[src/rtl/arith_addsubi_pipe_pkg.sv]
// ---------------------------------------------------------------------------
// arith_pkg : shared types and flag indices for the add/sub pipeline
// Rev 1.0
// ---------------------------------------------------------------------------
`default_nettype none

package arith_pkg;

  typedef enum logic [1:0] {
    ADD     = 2'd0,
    SUB     = 2'd1,
    ADD_SAT = 2'd2,
    SUB_SAT = 2'd3
  } arith_addsub_op_e;

  localparam int unsigned FLAG_CARRY = 0;
  localparam int unsigned FLAG_OVF   = 1;
  localparam int unsigned FLAG_ZERO  = 2;
  localparam int unsigned FLAG_W     = 3;

endpackage

`default_nettype wire

[src/rtl/arith_pipe_stage.sv]
// ---------------------------------------------------------------------------
// arith_pipe_stage : single elastic valid/ready register slice
// Rev 1.0
// ---------------------------------------------------------------------------
`default_nettype none

module arith_pipe_stage #(
  parameter int W = 8
) (
  input  logic         clk,
  input  logic         rst_n,
  input  logic         in_valid,
  output logic         in_ready,
  input  logic [W-1:0] in_data,
  output logic         out_valid,
  input  logic         out_ready,
  output logic [W-1:0] out_data
);

  logic         stage_valid;
  logic [W-1:0] stage_data;

  // An empty slot accepts regardless of downstream, so bubbles collapse.
  assign in_ready  = ~stage_valid | out_ready;
  assign out_valid = stage_valid;
  assign out_data  = stage_data;

  always_ff @(posedge clk or negedge rst_n) begin
    if (!rst_n) begin
      stage_valid <= 1'b0;
      stage_data  <= '0;
    end else if (in_ready) begin
      stage_valid <= in_valid;
      if (in_valid) begin
        stage_data <= in_data;
      end
    end
  end

endmodule

`default_nettype wire

[src/rtl/arith_addsubi_pipe.sv]
// ---------------------------------------------------------------------------
// arith_addsubi_pipe : elastic pipelined add/sub with optional saturation
// Rev 1.0
// ---------------------------------------------------------------------------
`default_nettype none

module arith_addsubi_pipe
  import arith_pkg::*;
#(
  parameter int WIDTH  = 32,
  parameter int STAGES = 2
) (
  input  logic             clk,
  input  logic             rst_n,
  input  logic             a_valid,
  output logic             a_ready,
  input  logic [WIDTH-1:0] a_data,
  input  logic             b_valid,
  output logic             b_ready,
  input  logic [WIDTH-1:0] b_data,
  input  logic             op_valid,
  output logic             op_ready,
  input  logic [1:0]       op_data,
  output logic             result_valid,
  input  logic             result_ready,
  output logic [WIDTH-1:0] result_data,
  output logic [2:0]       result_flags
);

  localparam int SW = WIDTH + FLAG_W;

  arith_addsub_op_e  op;
  logic              is_sub;
  logic              is_sat;
  logic [WIDTH-1:0]  b_eff;
  logic [WIDTH:0]    raw;
  logic [WIDTH-1:0]  sum;
  logic [WIDTH-1:0]  clamp;
  logic [WIDTH-1:0]  final_res;
  logic              carry;
  logic              ovf;
  logic [FLAG_W-1:0] flags;
  logic              in_ready;
  logic              fire;

  assign op = arith_addsub_op_e'(op_data);

  always_comb begin
    is_sub    = (op == SUB) || (op == SUB_SAT);
    is_sat    = (op == ADD_SAT) || (op == SUB_SAT);
    b_eff     = is_sub ? ~b_data : b_data;
    raw       = {1'b0, a_data} + {1'b0, b_eff} + {{WIDTH{1'b0}}, is_sub};
    sum       = raw[WIDTH-1:0];
    // Subtract reports borrow, which is the inverse of the adder carry-out.
    carry     = is_sub ? ~raw[WIDTH] : raw[WIDTH];
    ovf       = (a_data[WIDTH-1] == b_eff[WIDTH-1]) && (sum[WIDTH-1] != a_data[WIDTH-1]);
    clamp     = a_data[WIDTH-1] ? {1'b1, {(WIDTH-1){1'b0}}} : {1'b0, {(WIDTH-1){1'b1}}};
    final_res = (is_sat && ovf) ? clamp : sum;
    flags             = '0;
    flags[FLAG_CARRY] = carry;
    flags[FLAG_OVF]   = ovf;
    flags[FLAG_ZERO]  = (final_res == '0);
  end

  // Readies are held low while reset is asserted.
  assign in_ready = rst_n & g_stage[0].s_in_ready;
  assign fire     = a_valid & b_valid & op_valid & in_ready;
  assign a_ready  = in_ready & b_valid & op_valid;
  assign b_ready  = in_ready & a_valid & op_valid;
  assign op_ready = in_ready & a_valid & b_valid;

  for (genvar i = 0; i < STAGES; i++) begin : g_stage
    logic          s_in_valid;
    logic          s_in_ready;
    logic [SW-1:0] s_in_data;
    logic          s_out_valid;
    logic          s_out_ready;
    logic [SW-1:0] s_out_data;

    if (i == 0) begin : g_first
      assign s_in_valid = fire;
      assign s_in_data  = {final_res, flags};
    end else begin : g_chain
      assign s_in_valid = g_stage[i-1].s_out_valid;
      assign s_in_data  = g_stage[i-1].s_out_data;
    end

    if (i == STAGES - 1) begin : g_last
      assign s_out_ready = result_ready;
    end else begin : g_link
      assign s_out_ready = g_stage[i+1].s_in_ready;
    end

    arith_pipe_stage #(
      .W (SW)
    ) u_stage (
      .clk       (clk),
      .rst_n     (rst_n),
      .in_valid  (s_in_valid),
      .in_ready  (s_in_ready),
      .in_data   (s_in_data),
      .out_valid (s_out_valid),
      .out_ready (s_out_ready),
      .out_data  (s_out_data)
    );
  end

  assign result_valid = g_stage[STAGES-1].s_out_valid;
  assign result_data  = g_stage[STAGES-1].s_out_data[SW-1:FLAG_W];
  assign result_flags = g_stage[STAGES-1].s_out_data[FLAG_W-1:0];

endmodule

`default_nettype wire

[config.mk]
export PLATFORM = ihp-sg13g2
export DESIGN_NAME = arith_addsubi_pipe
export DESIGN_NICKNAME = d
export VERILOG_FILES = /design/src/rtl/arith_addsubi_pipe_pkg.sv /design/src/rtl/arith_pipe_stage.sv /design/src/rtl/arith_addsubi_pipe.sv
export SDC_FILE = /design/constraint.sdc
export NUM_CORES = 1
export LEC_CHECK = 0
export ABC_AREA = 1
export CORE_MARGIN = 20
export CORE_UTILIZATION = 60
export DETAILED_ROUTE_END_ITERATION = 6
export DONT_BUFFER_PORTS = 1
export GPL_ROUTABILITY_DRIVEN = 0
export GPL_TIMING_DRIVEN = 0
export PLACE_DENSITY = 0.9
export SYNTH_ARGS = -nofsm -noshare
export SYNTH_HDL_FRONTEND = slang
export SYNTH_SLANG_ARGS = --single-unit
export TNS_END_PERCENT = 100
[constraint.sdc]
create_clock -name clk -period 3.59 [get_ports clk]
set_input_delay 0 -clock clk [delete_from_list [all_inputs] [get_ports clk]]
set_output_delay 0 -clock clk [all_outputs]
set_load 0.005 [all_outputs]
==> results of run 1 <==
==> layout make-up <==
class                           count  area, um2
Clock inverter                      8       43.5
Multi-Input combinational cell    473       4530
Clock buffer                       17        392
Fill cell                         687       4450
Buffer                             23        361
Timing Repair Buffer               43        403
Inverter                          114        631
Sequential cell                    72       3530
==> through the flow <==
step	area [um2]	hold WS, ns
floorplan	9050	0.0672
global route	9890	0.0136
global placement	9050	0.0810
finish	9890	0.0144
CTS	9790	0.00181
detailed placement	9200	0.0830
==> cells by family after synthesis <==
family	count (synthesis)	share of synthesized area
AND/OR/NAND/NOR	308	0.292
flip-flops	72	0.390
buffers and inverters	137	0.110
XOR/XNOR	57	0.0914
multiplexers	1	0.00201
AO/OA/AOI/OAI	107	0.116
==> power by group through the flow <==
stage	logic (mW)	registers, mW	clock network (mW)
6_report	0.576	1.45	0.546
5_1_grt	0.645	1.47	0.584
4_1_cts	0.565	1.46	0.551
3_5_place_dp	0.543	1.47	0
3_3_place_gp	0.508	1.46	0
2_1_floorplan	0.437	1.43	0
==> worst max-delay path, delay by kind of cell <==
kind | cells | cell delay [ns]
buf+inv | 6 | 1.07
simple gates | 30 | 1.88
compound gates | 3 | 0.39
==> Yosys cell counts <==
cell type / instances / area share
nand2_2: 65 / 0.078
buf_2: 1 / 0.0010
a22oi_1: 34 / 0.041
nand3_1: 21 / 0.021
mux2_1: 1 / 0.0020
nor2b_1: 13 / 0.013
and2_1: 1 / 0.0010
inv_2: 3 / 0.0024
o21ai_1: 56 / 0.056
nor2b_2: 2 / 0.0028
dfrbpq_1: 72 / 0.39
inv_1: 110 / 0.066
nor3_1: 1 / 0.0010
buf_1: 15 / 0.012
nand2_1: 107 / 0.086
buf_8: 2 / 0.0052
a21oi_1: 14 / 0.014
nor2_1: 62 / 0.050
nand2b_2: 1 / 0.0016
buf_16: 4 / 0.020
xnor2_1: 21 / 0.034
inv_4: 1 / 0.0012
xor2_1: 36 / 0.058
a21o_1: 1 / 0.0014
a21oi_2: 2 / 0.0032
buf_4: 1 / 0.0016
nor2_2: 11 / 0.013
nand2b_1: 24 / 0.024
==> flip-flops by register name (all words and copies together) (netlist names) <==
name,flops
g_stage.u_stage.out_data,70
g_stage.u_stage.out_valid,2
==> worst paths after layout <==
kind | from | slack, ns | depth (start not counted) | endpoint
max in group asynchronous | rst_n | 2.75 | 4 | g_stage[1].u_stage.out_data[26]$_DFFE_PN0P_
worst max-delay path | b_data[0] | 0.43 | 39 | g_stage[0].u_stage.out_data[27]$_DFFE_PN0P_
worst max register to register | g_stage[1].u_stage.out_valid$_DFFE_PN0P_ | 1.37 | 14 | g_stage[0].u_stage.out_data[23]$_DFFE_PN0P_
min in group asynchronous | rst_n | 0.48 | 3 | g_stage[1].u_stage.out_data[6]$_DFFE_PN0P_
worst min register to register | g_stage[0].u_stage.out_data[29]$_DFFE_PN0P_ | 0.30 | 2 | g_stage[1].u_stage.out_data[29]$_DFFE_PN0P_
worst min-delay path | a_data[0] | 0.01 | 5 | g_stage[0].u_stage.out_data[4]$_DFFE_PN0P_
==> metal layers <==
metal / vias to the layer above / GRT usage / wire length [um]
Metal1: 2304 / - / -
Metal2: 1903 / 0.226 / 9140
Metal3: 135 / 0.138 / 7620
Metal5: - / 0 / 10
Metal4: 2 / 0.00312 / 916
==> results.sh, run 1 <==
export IMPL_postCtsSetupBuffers=0
export IMPL_vdd_ir_drop_worst_mv=7.50
export IMPL_grt_pass1_vias=4314
export IMPL_cts_resized=0
export IMPL_clk_latency_ns=0.32
export IMPL_period_minus_slack_ns=3.16
export IMPL_fmax_mhz=317
export IMPL_path_class="input port to flip-flop"
export IMPL_p_seq_frac=0.564
export IMPL_crit_arrival_ns=3.34
export IMPL_drt_initial_drc_count=233
export IMPL_ys_ff_latch=72
export IMPL_timing_slew_headroom=0.903
export IMPL_synth_area_mm2=0.00905
export IMPL_finalMaxSlewViolations=0
export IMPL_htree_levels=4
export IMPL_start_util=0.631
export IMPL_setup_viol=0
export IMPL_grtUsageTotal=0.0891
export IMPL_routed_wl_um=17700
export IMPL_leakage_nw=347
export IMPL_fin_ws_ns=0.435
export IMPL_crit_path_start_kind="input port"
export IMPL_fanout_violations=1
export IMPL_cts_tree="done"
export IMPL_slowest_delay_ns=0.40
export IMPL_layout_drive_gt1_share=0.147
export IMPL_wire_per_inst_um=23.6
export IMPL_core_mm2=0.0143
export IMPL_fin_tns_setup_ns=0
export IMPL_hpwl_um=14300
export IMPL_skew_ns=0.00494
export IMPL_dp_cells=702
export IMPL_hold_viol=0
export IMPL_utilization=0.689
export IMPL_hold_class="input port to flip-flop"
export IMPL_power_switching_uw=629
export IMPL_syn_inst=682
export IMPL_required_ns=3.78
export IMPL_viasPerCell=5.79
export IMPL_syn_nets=754
export IMPL_grt_max_degree=73
export IMPL_synth_cell_types=28
export IMPL_p_sw_frac=0.244
export IMPL_cellPowerDensity_mw_per_mm2=260
export IMPL_overflow=0
export IMPL_rows=31
export IMPL_firstDrtPassIters=4
export IMPL_final_common_cell="inv_1"
export IMPL_finalNonFillerCells=750
export IMPL_io_buffers=0
export IMPL_slowest_stage="dlygate4sd3_1"
export IMPL_nNetsFinal=816
export IMPL_failed_checks="max-fanout violations"
export IMPL_root_buffer="buf_4"
export IMPL_power_total_mw=2.57
export IMPL_clock_sinks=72
export IMPL_die_h_um=163
export IMPL_rsz0062_at_grt="no"
export IMPL_vias=4344
export IMPL_antenna_left=0
export IMPL_worst_slew_pin_slew_ns=0.244
export IMPL_cts_max_path_buffers=2
export IMPL_p_comb_frac=0.224
export IMPL_cp_end_kind="flip-flop"
export IMPL_layout_common_cells="118 x inv_1, 107 x nand2_1, 72 x dfrbpq_1"
export IMPL_cp_common_cell="nand2_2"
export IMPL_avgSynthCellArea_um2=13.3
export IMPL_syn2layout_area_growth_pct=9.26
export IMPL_nWellTaps=0
export IMPL_cts_hold_buf=10
export IMPL_clk_pin_slew_worst_paths_ns=0.03
export IMPL_intPower_mw=1.94
export IMPL_io_pins=111
export IMPL_place_worst_setup_slack_ns=0.289
export IMPL_diodes=0
export IMPL_antenna_found_initial=0
export IMPL_fin_crit_sh=0.879
export IMPL_drc=0
export IMPL_yosysSeqAreaShare=0.390
export IMPL_die_area_mm2=0.0265
export IMPL_cts_made_buffers=17
export IMPL_cp_max_fo=8
export IMPL_run_status="finished with violations"
export IMPL_grt_pass1_wl_um=27100
export IMPL_clkPwrFrac=0.212
export IMPL_synth_warnings=1
export IMPL_maxCapViolCount=0
export IMPL_die_x_um=163
(Power assumes the default switching activity.)
==> run 2: changes to the inputs <==
--- a/config.mk
+++ b/config.mk
@@ -12,6 +12,7 @@
 export DONT_BUFFER_PORTS = 1
 export GPL_ROUTABILITY_DRIVEN = 0
 export GPL_TIMING_DRIVEN = 0
+export MAX_ROUTING_LAYER = Metal4
 export PLACE_DENSITY = 0.9
 export SYNTH_ARGS = -nofsm -noshare
 export SYNTH_HDL_FRONTEND = slang
==> run 2 against run 1 <==
Against the previous run:
- the run still ends with max-fanout violations unresolved
- power hardly changed
- sequential power hardly changed
- highest routed layer is now Metal4
- critical endpoint is now g_stage[0].u_stage.out_data[13]$_DFFE_PN0P_
- global-route usage is 3.5 points higher
- first-iteration DRC count is 6.4% higher
- die area stayed put
- largest power group unchanged
- clock skew hardly changed
- wire length is 0.36% higher
- critical path type unchanged
==> results.sh, run 2 (same netlist as run 1, synthesis figures left out) <==
export IMPL_clk_pin_slew_worst_paths_ns=0.03
export IMPL_failed_checks="max-fanout violations"
export IMPL_routed_wl_um=17800
export IMPL_root_buffer="buf_4"
export IMPL_core_mm2=0.0143
export IMPL_grtUsageTotal=0.124
export IMPL_vdd_ir_drop_worst_mv=7.50
export IMPL_rows=31
export IMPL_grt_pass1_vias=4326
export IMPL_crit_buf_inv=6
export IMPL_clk_latency_ns=0.33
export IMPL_io_buffers=0
export IMPL_layout_common_cells="118 x inv_1, 107 x nand2_1, 72 x dfrbpq_1"
export IMPL_rsz0062_at_grt="no"
export IMPL_cts_max_path_buffers=2
export IMPL_place_area_mm2=0.00920
export IMPL_skew_ns=0.00471
export IMPL_cellPowerDensity_mw_per_mm2=260
export IMPL_layout_drive_gt1_share=0.147
export IMPL_nNetsFinal=816
export IMPL_fin_crit_sh=0.876
export IMPL_drt_initial_drc_count=248
export IMPL_required_ns=3.78
export IMPL_vias=4349
export IMPL_crit_arrival_ns=3.33
export IMPL_timing_slew_headroom=0.900
export IMPL_period_minus_slack_ns=3.15
export IMPL_fanout_violations=1
export IMPL_antenna_left=0
export IMPL_largest_reg_flops=70
export IMPL_diodes=0
export IMPL_drc=0
export IMPL_finalMaxSlewViolations=0
export IMPL_cts_tree="done"
export IMPL_grt_max_degree=73
export IMPL_antenna_found_initial=0
export IMPL_multi_input_area_mm2=0.00453
export IMPL_fill_cells=687
export IMPL_io_pins=111
export IMPL_path_class="input port to flip-flop"
export IMPL_viasPerCell=5.80
export IMPL_slowest_stage="dlygate4sd3_1"
export IMPL_maxCapViolCount=0
export IMPL_firstDrtPassIters=4
export IMPL_slowest_delay_ns=0.40
export IMPL_cp_end_kind="flip-flop"
export IMPL_nWellTaps=0
export IMPL_die_area_mm2=0.0265
export IMPL_cts_resized=0
export IMPL_htree_levels=4
export IMPL_syn2layout_area_growth_pct=9.26
export IMPL_clock_sinks=72
export IMPL_setup_viol=0
export IMPL_cp_max_fo=8
export IMPL_final_common_cell="inv_1"
export IMPL_overflow=0
export IMPL_run_status="finished with violations"
export IMPL_regArea_mm2=0.00353
export IMPL_crit_path_start_kind="input port"
export IMPL_cp_common_cell="nand2_2"
export IMPL_hpwl_um=14300
export IMPL_postLayoutCellArea_mm2=0.00989
export IMPL_fmax_mhz=318
export IMPL_fin_tns_setup_ns=0
export IMPL_cts_made_buffers=17
export IMPL_grt_pass1_wl_um=27100
export IMPL_hold_viol=0
export IMPL_worst_slew_pin_slew_ns=0.250
export IMPL_die_x_um=163
export IMPL_leakage_nw=347
export IMPL_start_util=0.631
export IMPL_crit_family="simple AND/OR/NAND/NOR gates"
export IMPL_wire_per_inst_um=23.7
export IMPL_die_h_um=163
export IMPL_hold_class="input port to flip-flop"
[run 2: worst paths after layout]
kind,start,end,slack [ns],cells after the start
min,a_data[0],g_stage[0].u_stage.out_data[4]$_DFFE_PN0P_,0.01,5
max reg2reg,g_stage[1].u_stage.out_valid$_DFFE_PN0P_,g_stage[0].u_stage.out_data[32]$_DFFE_PN0P_,1.36,14
max,b_data[0],g_stage[0].u_stage.out_data[13]$_DFFE_PN0P_,0.44,39
max in group asynchronous,rst_n,g_stage[0].u_stage.out_data[0]$_DFFE_PN0P_,2.74,4
min reg2reg,g_stage[0].u_stage.out_data[29]$_DFFE_PN0P_,g_stage[1].u_stage.out_data[29]$_DFFE_PN0P_,0.30,2
min in group asynchronous,rst_n,g_stage[1].u_stage.out_data[6]$_DFFE_PN0P_,0.48,3
[run 2: layout make-up]
cell class | instances | share of cell area
plain buffers | 23 | 0.0365
clock buffers | 17 | 0.0396
clock inverters | 8 | 0.00440
inverters | 114 | 0.0639
multi-input cells | 473 | 0.458
flip-flops and latches | 72 | 0.357
repair buffers | 43 | 0.0407
[run 2: routing by layer]
metal   up-vias  wire (um)  GRT usage
Metal5        -          0          -
Metal2     1923       9380      0.227
Metal4        0        736    0.00312
Metal1     2302          -          -
Metal3      124       7630      0.138
[run 2: worst min-delay path: stages]
cell     delay (ns)
nand2_1        0.03
o21ai_1        0.08
xor2_1         0.09
nand2_2        0.05
a22oi_1        0.04
[run 2: repair_timing]
action	4_1_cts	5_1_grt
hold buffers	10	0
endpoints found under the hold margin	81	0
setup buffers	0	0
[run 2: through the flow]
stage	worst slack, ns	total power, mW	utilization	cells	hold WS, ns
after detailed placement	0.289	2.01	0.641	702	0.0830
final	0.444	2.58	0.689	750	0.0126
after global routing	0.158	2.70	0.689	750	0.0136
after floorplan	1.15	1.86	-	682	0.0672
after CTS	0.473	2.58	0.683	737	0.00181
after global placement	0.930	1.97	0.631	682	0.0810
[run 2: report_power, final]
| part | switching (mW) | internal, mW | total, mW |
|---|---|---|---|
| logic | 0.343 | 0.233 | 0.576 |
| registers | 0.0820 | 1.37 | 1.45 |
| clock network | 0.205 | 0.341 | 0.547 |
==> run 3: changes to the inputs <==
--- a/config.mk
+++ b/config.mk
@@ -7,13 +7,14 @@
 export LEC_CHECK = 0
 export ABC_AREA = 1
 export CORE_MARGIN = 20
-export CORE_UTILIZATION = 60
+export CORE_UTILIZATION = 67
 export DETAILED_ROUTE_END_ITERATION = 6
 export DONT_BUFFER_PORTS = 1
 export GPL_ROUTABILITY_DRIVEN = 0
 export GPL_TIMING_DRIVEN = 0
 export MAX_ROUTING_LAYER = Metal4
-export PLACE_DENSITY = 0.9
+export PLACE_DENSITY = 0.95
+export RECOVER_POWER = 100
 export SYNTH_ARGS = -nofsm -noshare
 export SYNTH_HDL_FRONTEND = slang
 export SYNTH_SLANG_ARGS = --single-unit
==> run 3 against run 2 <==
Against the previous run:
- the flow still finishes with violations (max-fanout violations)
- die area is 7.9% lower
- critical path type unchanged
- register-to-register slack worse by 0.25 ns
- power is 0.26% higher
- sequential share of layout area is 0.18 points higher
- largest power group unchanged
- flip-flop and latch count stayed put
- clock skew is 0.00067 ns lower
- worst setup slack worse by 0.21 ns
- cell area is 0.50% lower
- non-clock buffer count is 1 lower
- highest routed layer unchanged
- count of clock-buffer cells in the layout stayed put
- combinational power is 0.7% higher
- largest cell class unchanged
==> results.sh, run 3 (same netlist as run 1, synthesis figures left out) <==
export IMPL_run_status="finished with violations"
export IMPL_failed_checks="max-fanout violations"
export IMPL_metal4_length_um=1300
export IMPL_p_seq_frac=0.563
export IMPL_clock_sinks=72
export IMPL_setup_viol=0
export IMPL_finalNonFillerCells=749
export IMPL_vias=4417
export IMPL_grt_pass1_vias=4298
export IMPL_hold_viol=0
export IMPL_fanout_violations=1
export IMPL_syn2layout_area_growth_pct=8.72
export IMPL_worst_slew_pin_slew_ns=0.237
export IMPL_fmax_mhz=298
export IMPL_drc=0
export IMPL_largest_reg_flops=70
export IMPL_clk_latency_ns=0.33
export IMPL_cp_end_kind="flip-flop"
export IMPL_leakage_nw=275
export IMPL_drt_initial_drc_count=292
export IMPL_core_mm2=0.0131
export IMPL_fin_tns_setup_ns=0
export IMPL_required_ns=3.80
export IMPL_clk_pin_slew_worst_paths_ns=0.03
export IMPL_slowest_stage="dlygate4sd3_1"
export IMPL_timing_slew_headroom=0.906
export IMPL_cp_common_cell="nand2_2"
export IMPL_wire_per_inst_um=24.1
export IMPL_crit_arrival_ns=3.56
export IMPL_period_minus_slack_ns=3.36
export IMPL_clkPwrFrac=0.212
export IMPL_dr_wl_metal3_um=7440
export IMPL_vdd_ir_drop_worst_mv=6.67
export IMPL_cp_max_fo=8
export IMPL_maxCapViolCount=0
export IMPL_layout_drive_gt1_share=0.135
export IMPL_intPower_mw=1.94
export IMPL_cts_max_path_buffers=2
export IMPL_nWellTaps=0
export IMPL_crit_buf_inv=7
export IMPL_viasPerCell=5.90
export IMPL_postCtsSetupBuffers=0
export IMPL_path_class="input port to flip-flop"
export IMPL_cp_startpoint="op_data[0]"
export IMPL_crit_family="simple AND/OR/NAND/NOR gates"
export IMPL_die_h_um=156
export IMPL_rsz0062_at_grt="no"
export IMPL_cts_made_buffers=17
export IMPL_cellPowerDensity_mw_per_mm2=262
export IMPL_finalMaxSlewViolations=0
export IMPL_hold_class="input port to flip-flop"
export IMPL_die_area_mm2=0.0244
export IMPL_rr_startpoint="g_stage[1].u_stage.out_valid$_DFFE_PN0P_"
export IMPL_slowest_delay_ns=0.41
export IMPL_nNetsFinal=815
export IMPL_antenna_left=0
export IMPL_start_util=0.690
export IMPL_dp_cells=702
export IMPL_rows=30
export IMPL_p_sw_frac=0.248
export IMPL_power_switching_uw=640
export IMPL_grtUsageTotal=0.138
export IMPL_layout_common_cells="118 x inv_1, 116 x nand2_1, 72 x dfrbpq_1"
export IMPL_cts_tree="done"
export IMPL_overflow=0
export IMPL_antenna_found_initial=0
export IMPL_grt_max_degree=73
export IMPL_hpwl_um=14200
export IMPL_firstDrtPassIters=4
export IMPL_root_buffer="buf_4"
export IMPL_metal2_length_um=9270
export IMPL_grt_pass1_wl_um=27300
export IMPL_skew_ns=0.00405
export IMPL_fin_crit_sh=0.935
export IMPL_holdCritStartpoint="a_data[0]"
export IMPL_final_common_cell="inv_1"
export IMPL_io_buffers=0
export IMPL_htree_levels=4
export IMPL_crit_path_start_kind="input port"
export IMPL_diodes=0
export IMPL_p_comb_frac=0.225
export IMPL_io_pins=111
export IMPL_routed_wl_um=18000
export IMPL_die_x_um=156
-- run 3: cell count changes in the layout (fill, tap and decap cells not counted), sizes merged --
cell  previous run  this run
buf             73        72
-- run 3: per-layer routing --
metal	global-route usage	part of all wire
Metal3	0.148	0.41
Metal2	0.248	0.51
Metal4	0.0133	0.072
Metal5	-	0
-- run 3: cell type report --
| type | count | area (um2) |
|---|---|---|
| multi-input cells | 473 | 4490 |
| flip-flops and latches | 72 | 3530 |
| fillers | 569 | 3280 |
| inverters | 114 | 631 |
| repair buffers | 42 | 399 |
| clock buffers | 17 | 392 |
| plain buffers | 23 | 354 |
| clock inverters | 8 | 43.5 |
-- run 3: what timing repair did --
| action | CTS | global route |
|---|---|---|
| hold endpoints to repair | 81 | 0 |
| endpoints found under the setup margin | 0 | 10 |
| hold buffers | 10 | 0 |
| resized for setup | 0 | 2 |
-- run 3: power by group through the flow --
stage / registers (mW) / logic [mW] / clock network, mW
4_1_cts: 1.46 / 0.574 / 0.552
2_1_floorplan: 1.43 / 0.437 / 0
6_report: 1.45 / 0.580 / 0.548
5_1_grt: 1.47 / 0.645 / 0.585
3_5_place_dp: 1.47 / 0.544 / 0
3_3_place_gp: 1.46 / 0.506 / 0
-- run 3: worst register-to-register path: cells and delay by family (launching register included) --
kind            cells  stage delay (ns)
buf+inv             6             1.54
simple gates        3             0.39
compound gates      3             0.25
flops               1             0.19
-- run 3: path summary, 6_finish.rpt --
kind	to	slack [ns]	cells after the start
worst min-delay path	g_stage[0].u_stage.out_data[4]$_DFFE_PN0P_	0.01	5
worst max register to register	g_stage[0].u_stage.out_data[0]$_DFFE_PN0P_	1.11	12
worst min register to register	g_stage[1].u_stage.out_data[24]$_DFFE_PN0P_	0.30	2
min in group asynchronous	g_stage[1].u_stage.out_data[30]$_DFFE_PN0P_	0.43	3
worst max-delay path	g_stage[0].u_stage.out_data[0]$_DFFE_PN0P_	0.23	39
max in group asynchronous	g_stage[0].u_stage.out_data[30]$_DFFE_PN0P_	2.77	4
-- run 3: per-stage QoR --
stage | power [mW] | setup slack, ns | instance area [um2] | util | hold WS [ns]
5_1_grt | 2.70 | 0.0147 | 9840 | 0.750 | 0.0181
2_1_floorplan | 1.86 | 1.15 | 9050 | - | 0.0672
6_report | 2.58 | 0.232 | 9840 | 0.750 | 0.0132
3_3_place_gp | 1.96 | 0.925 | 9050 | 0.690 | 0.0802
4_1_cts | 2.59 | 0.143 | 9790 | 0.747 | 0.0000804
3_5_place_dp | 2.01 | 0.332 | 9200 | 0.701 | 0.0808
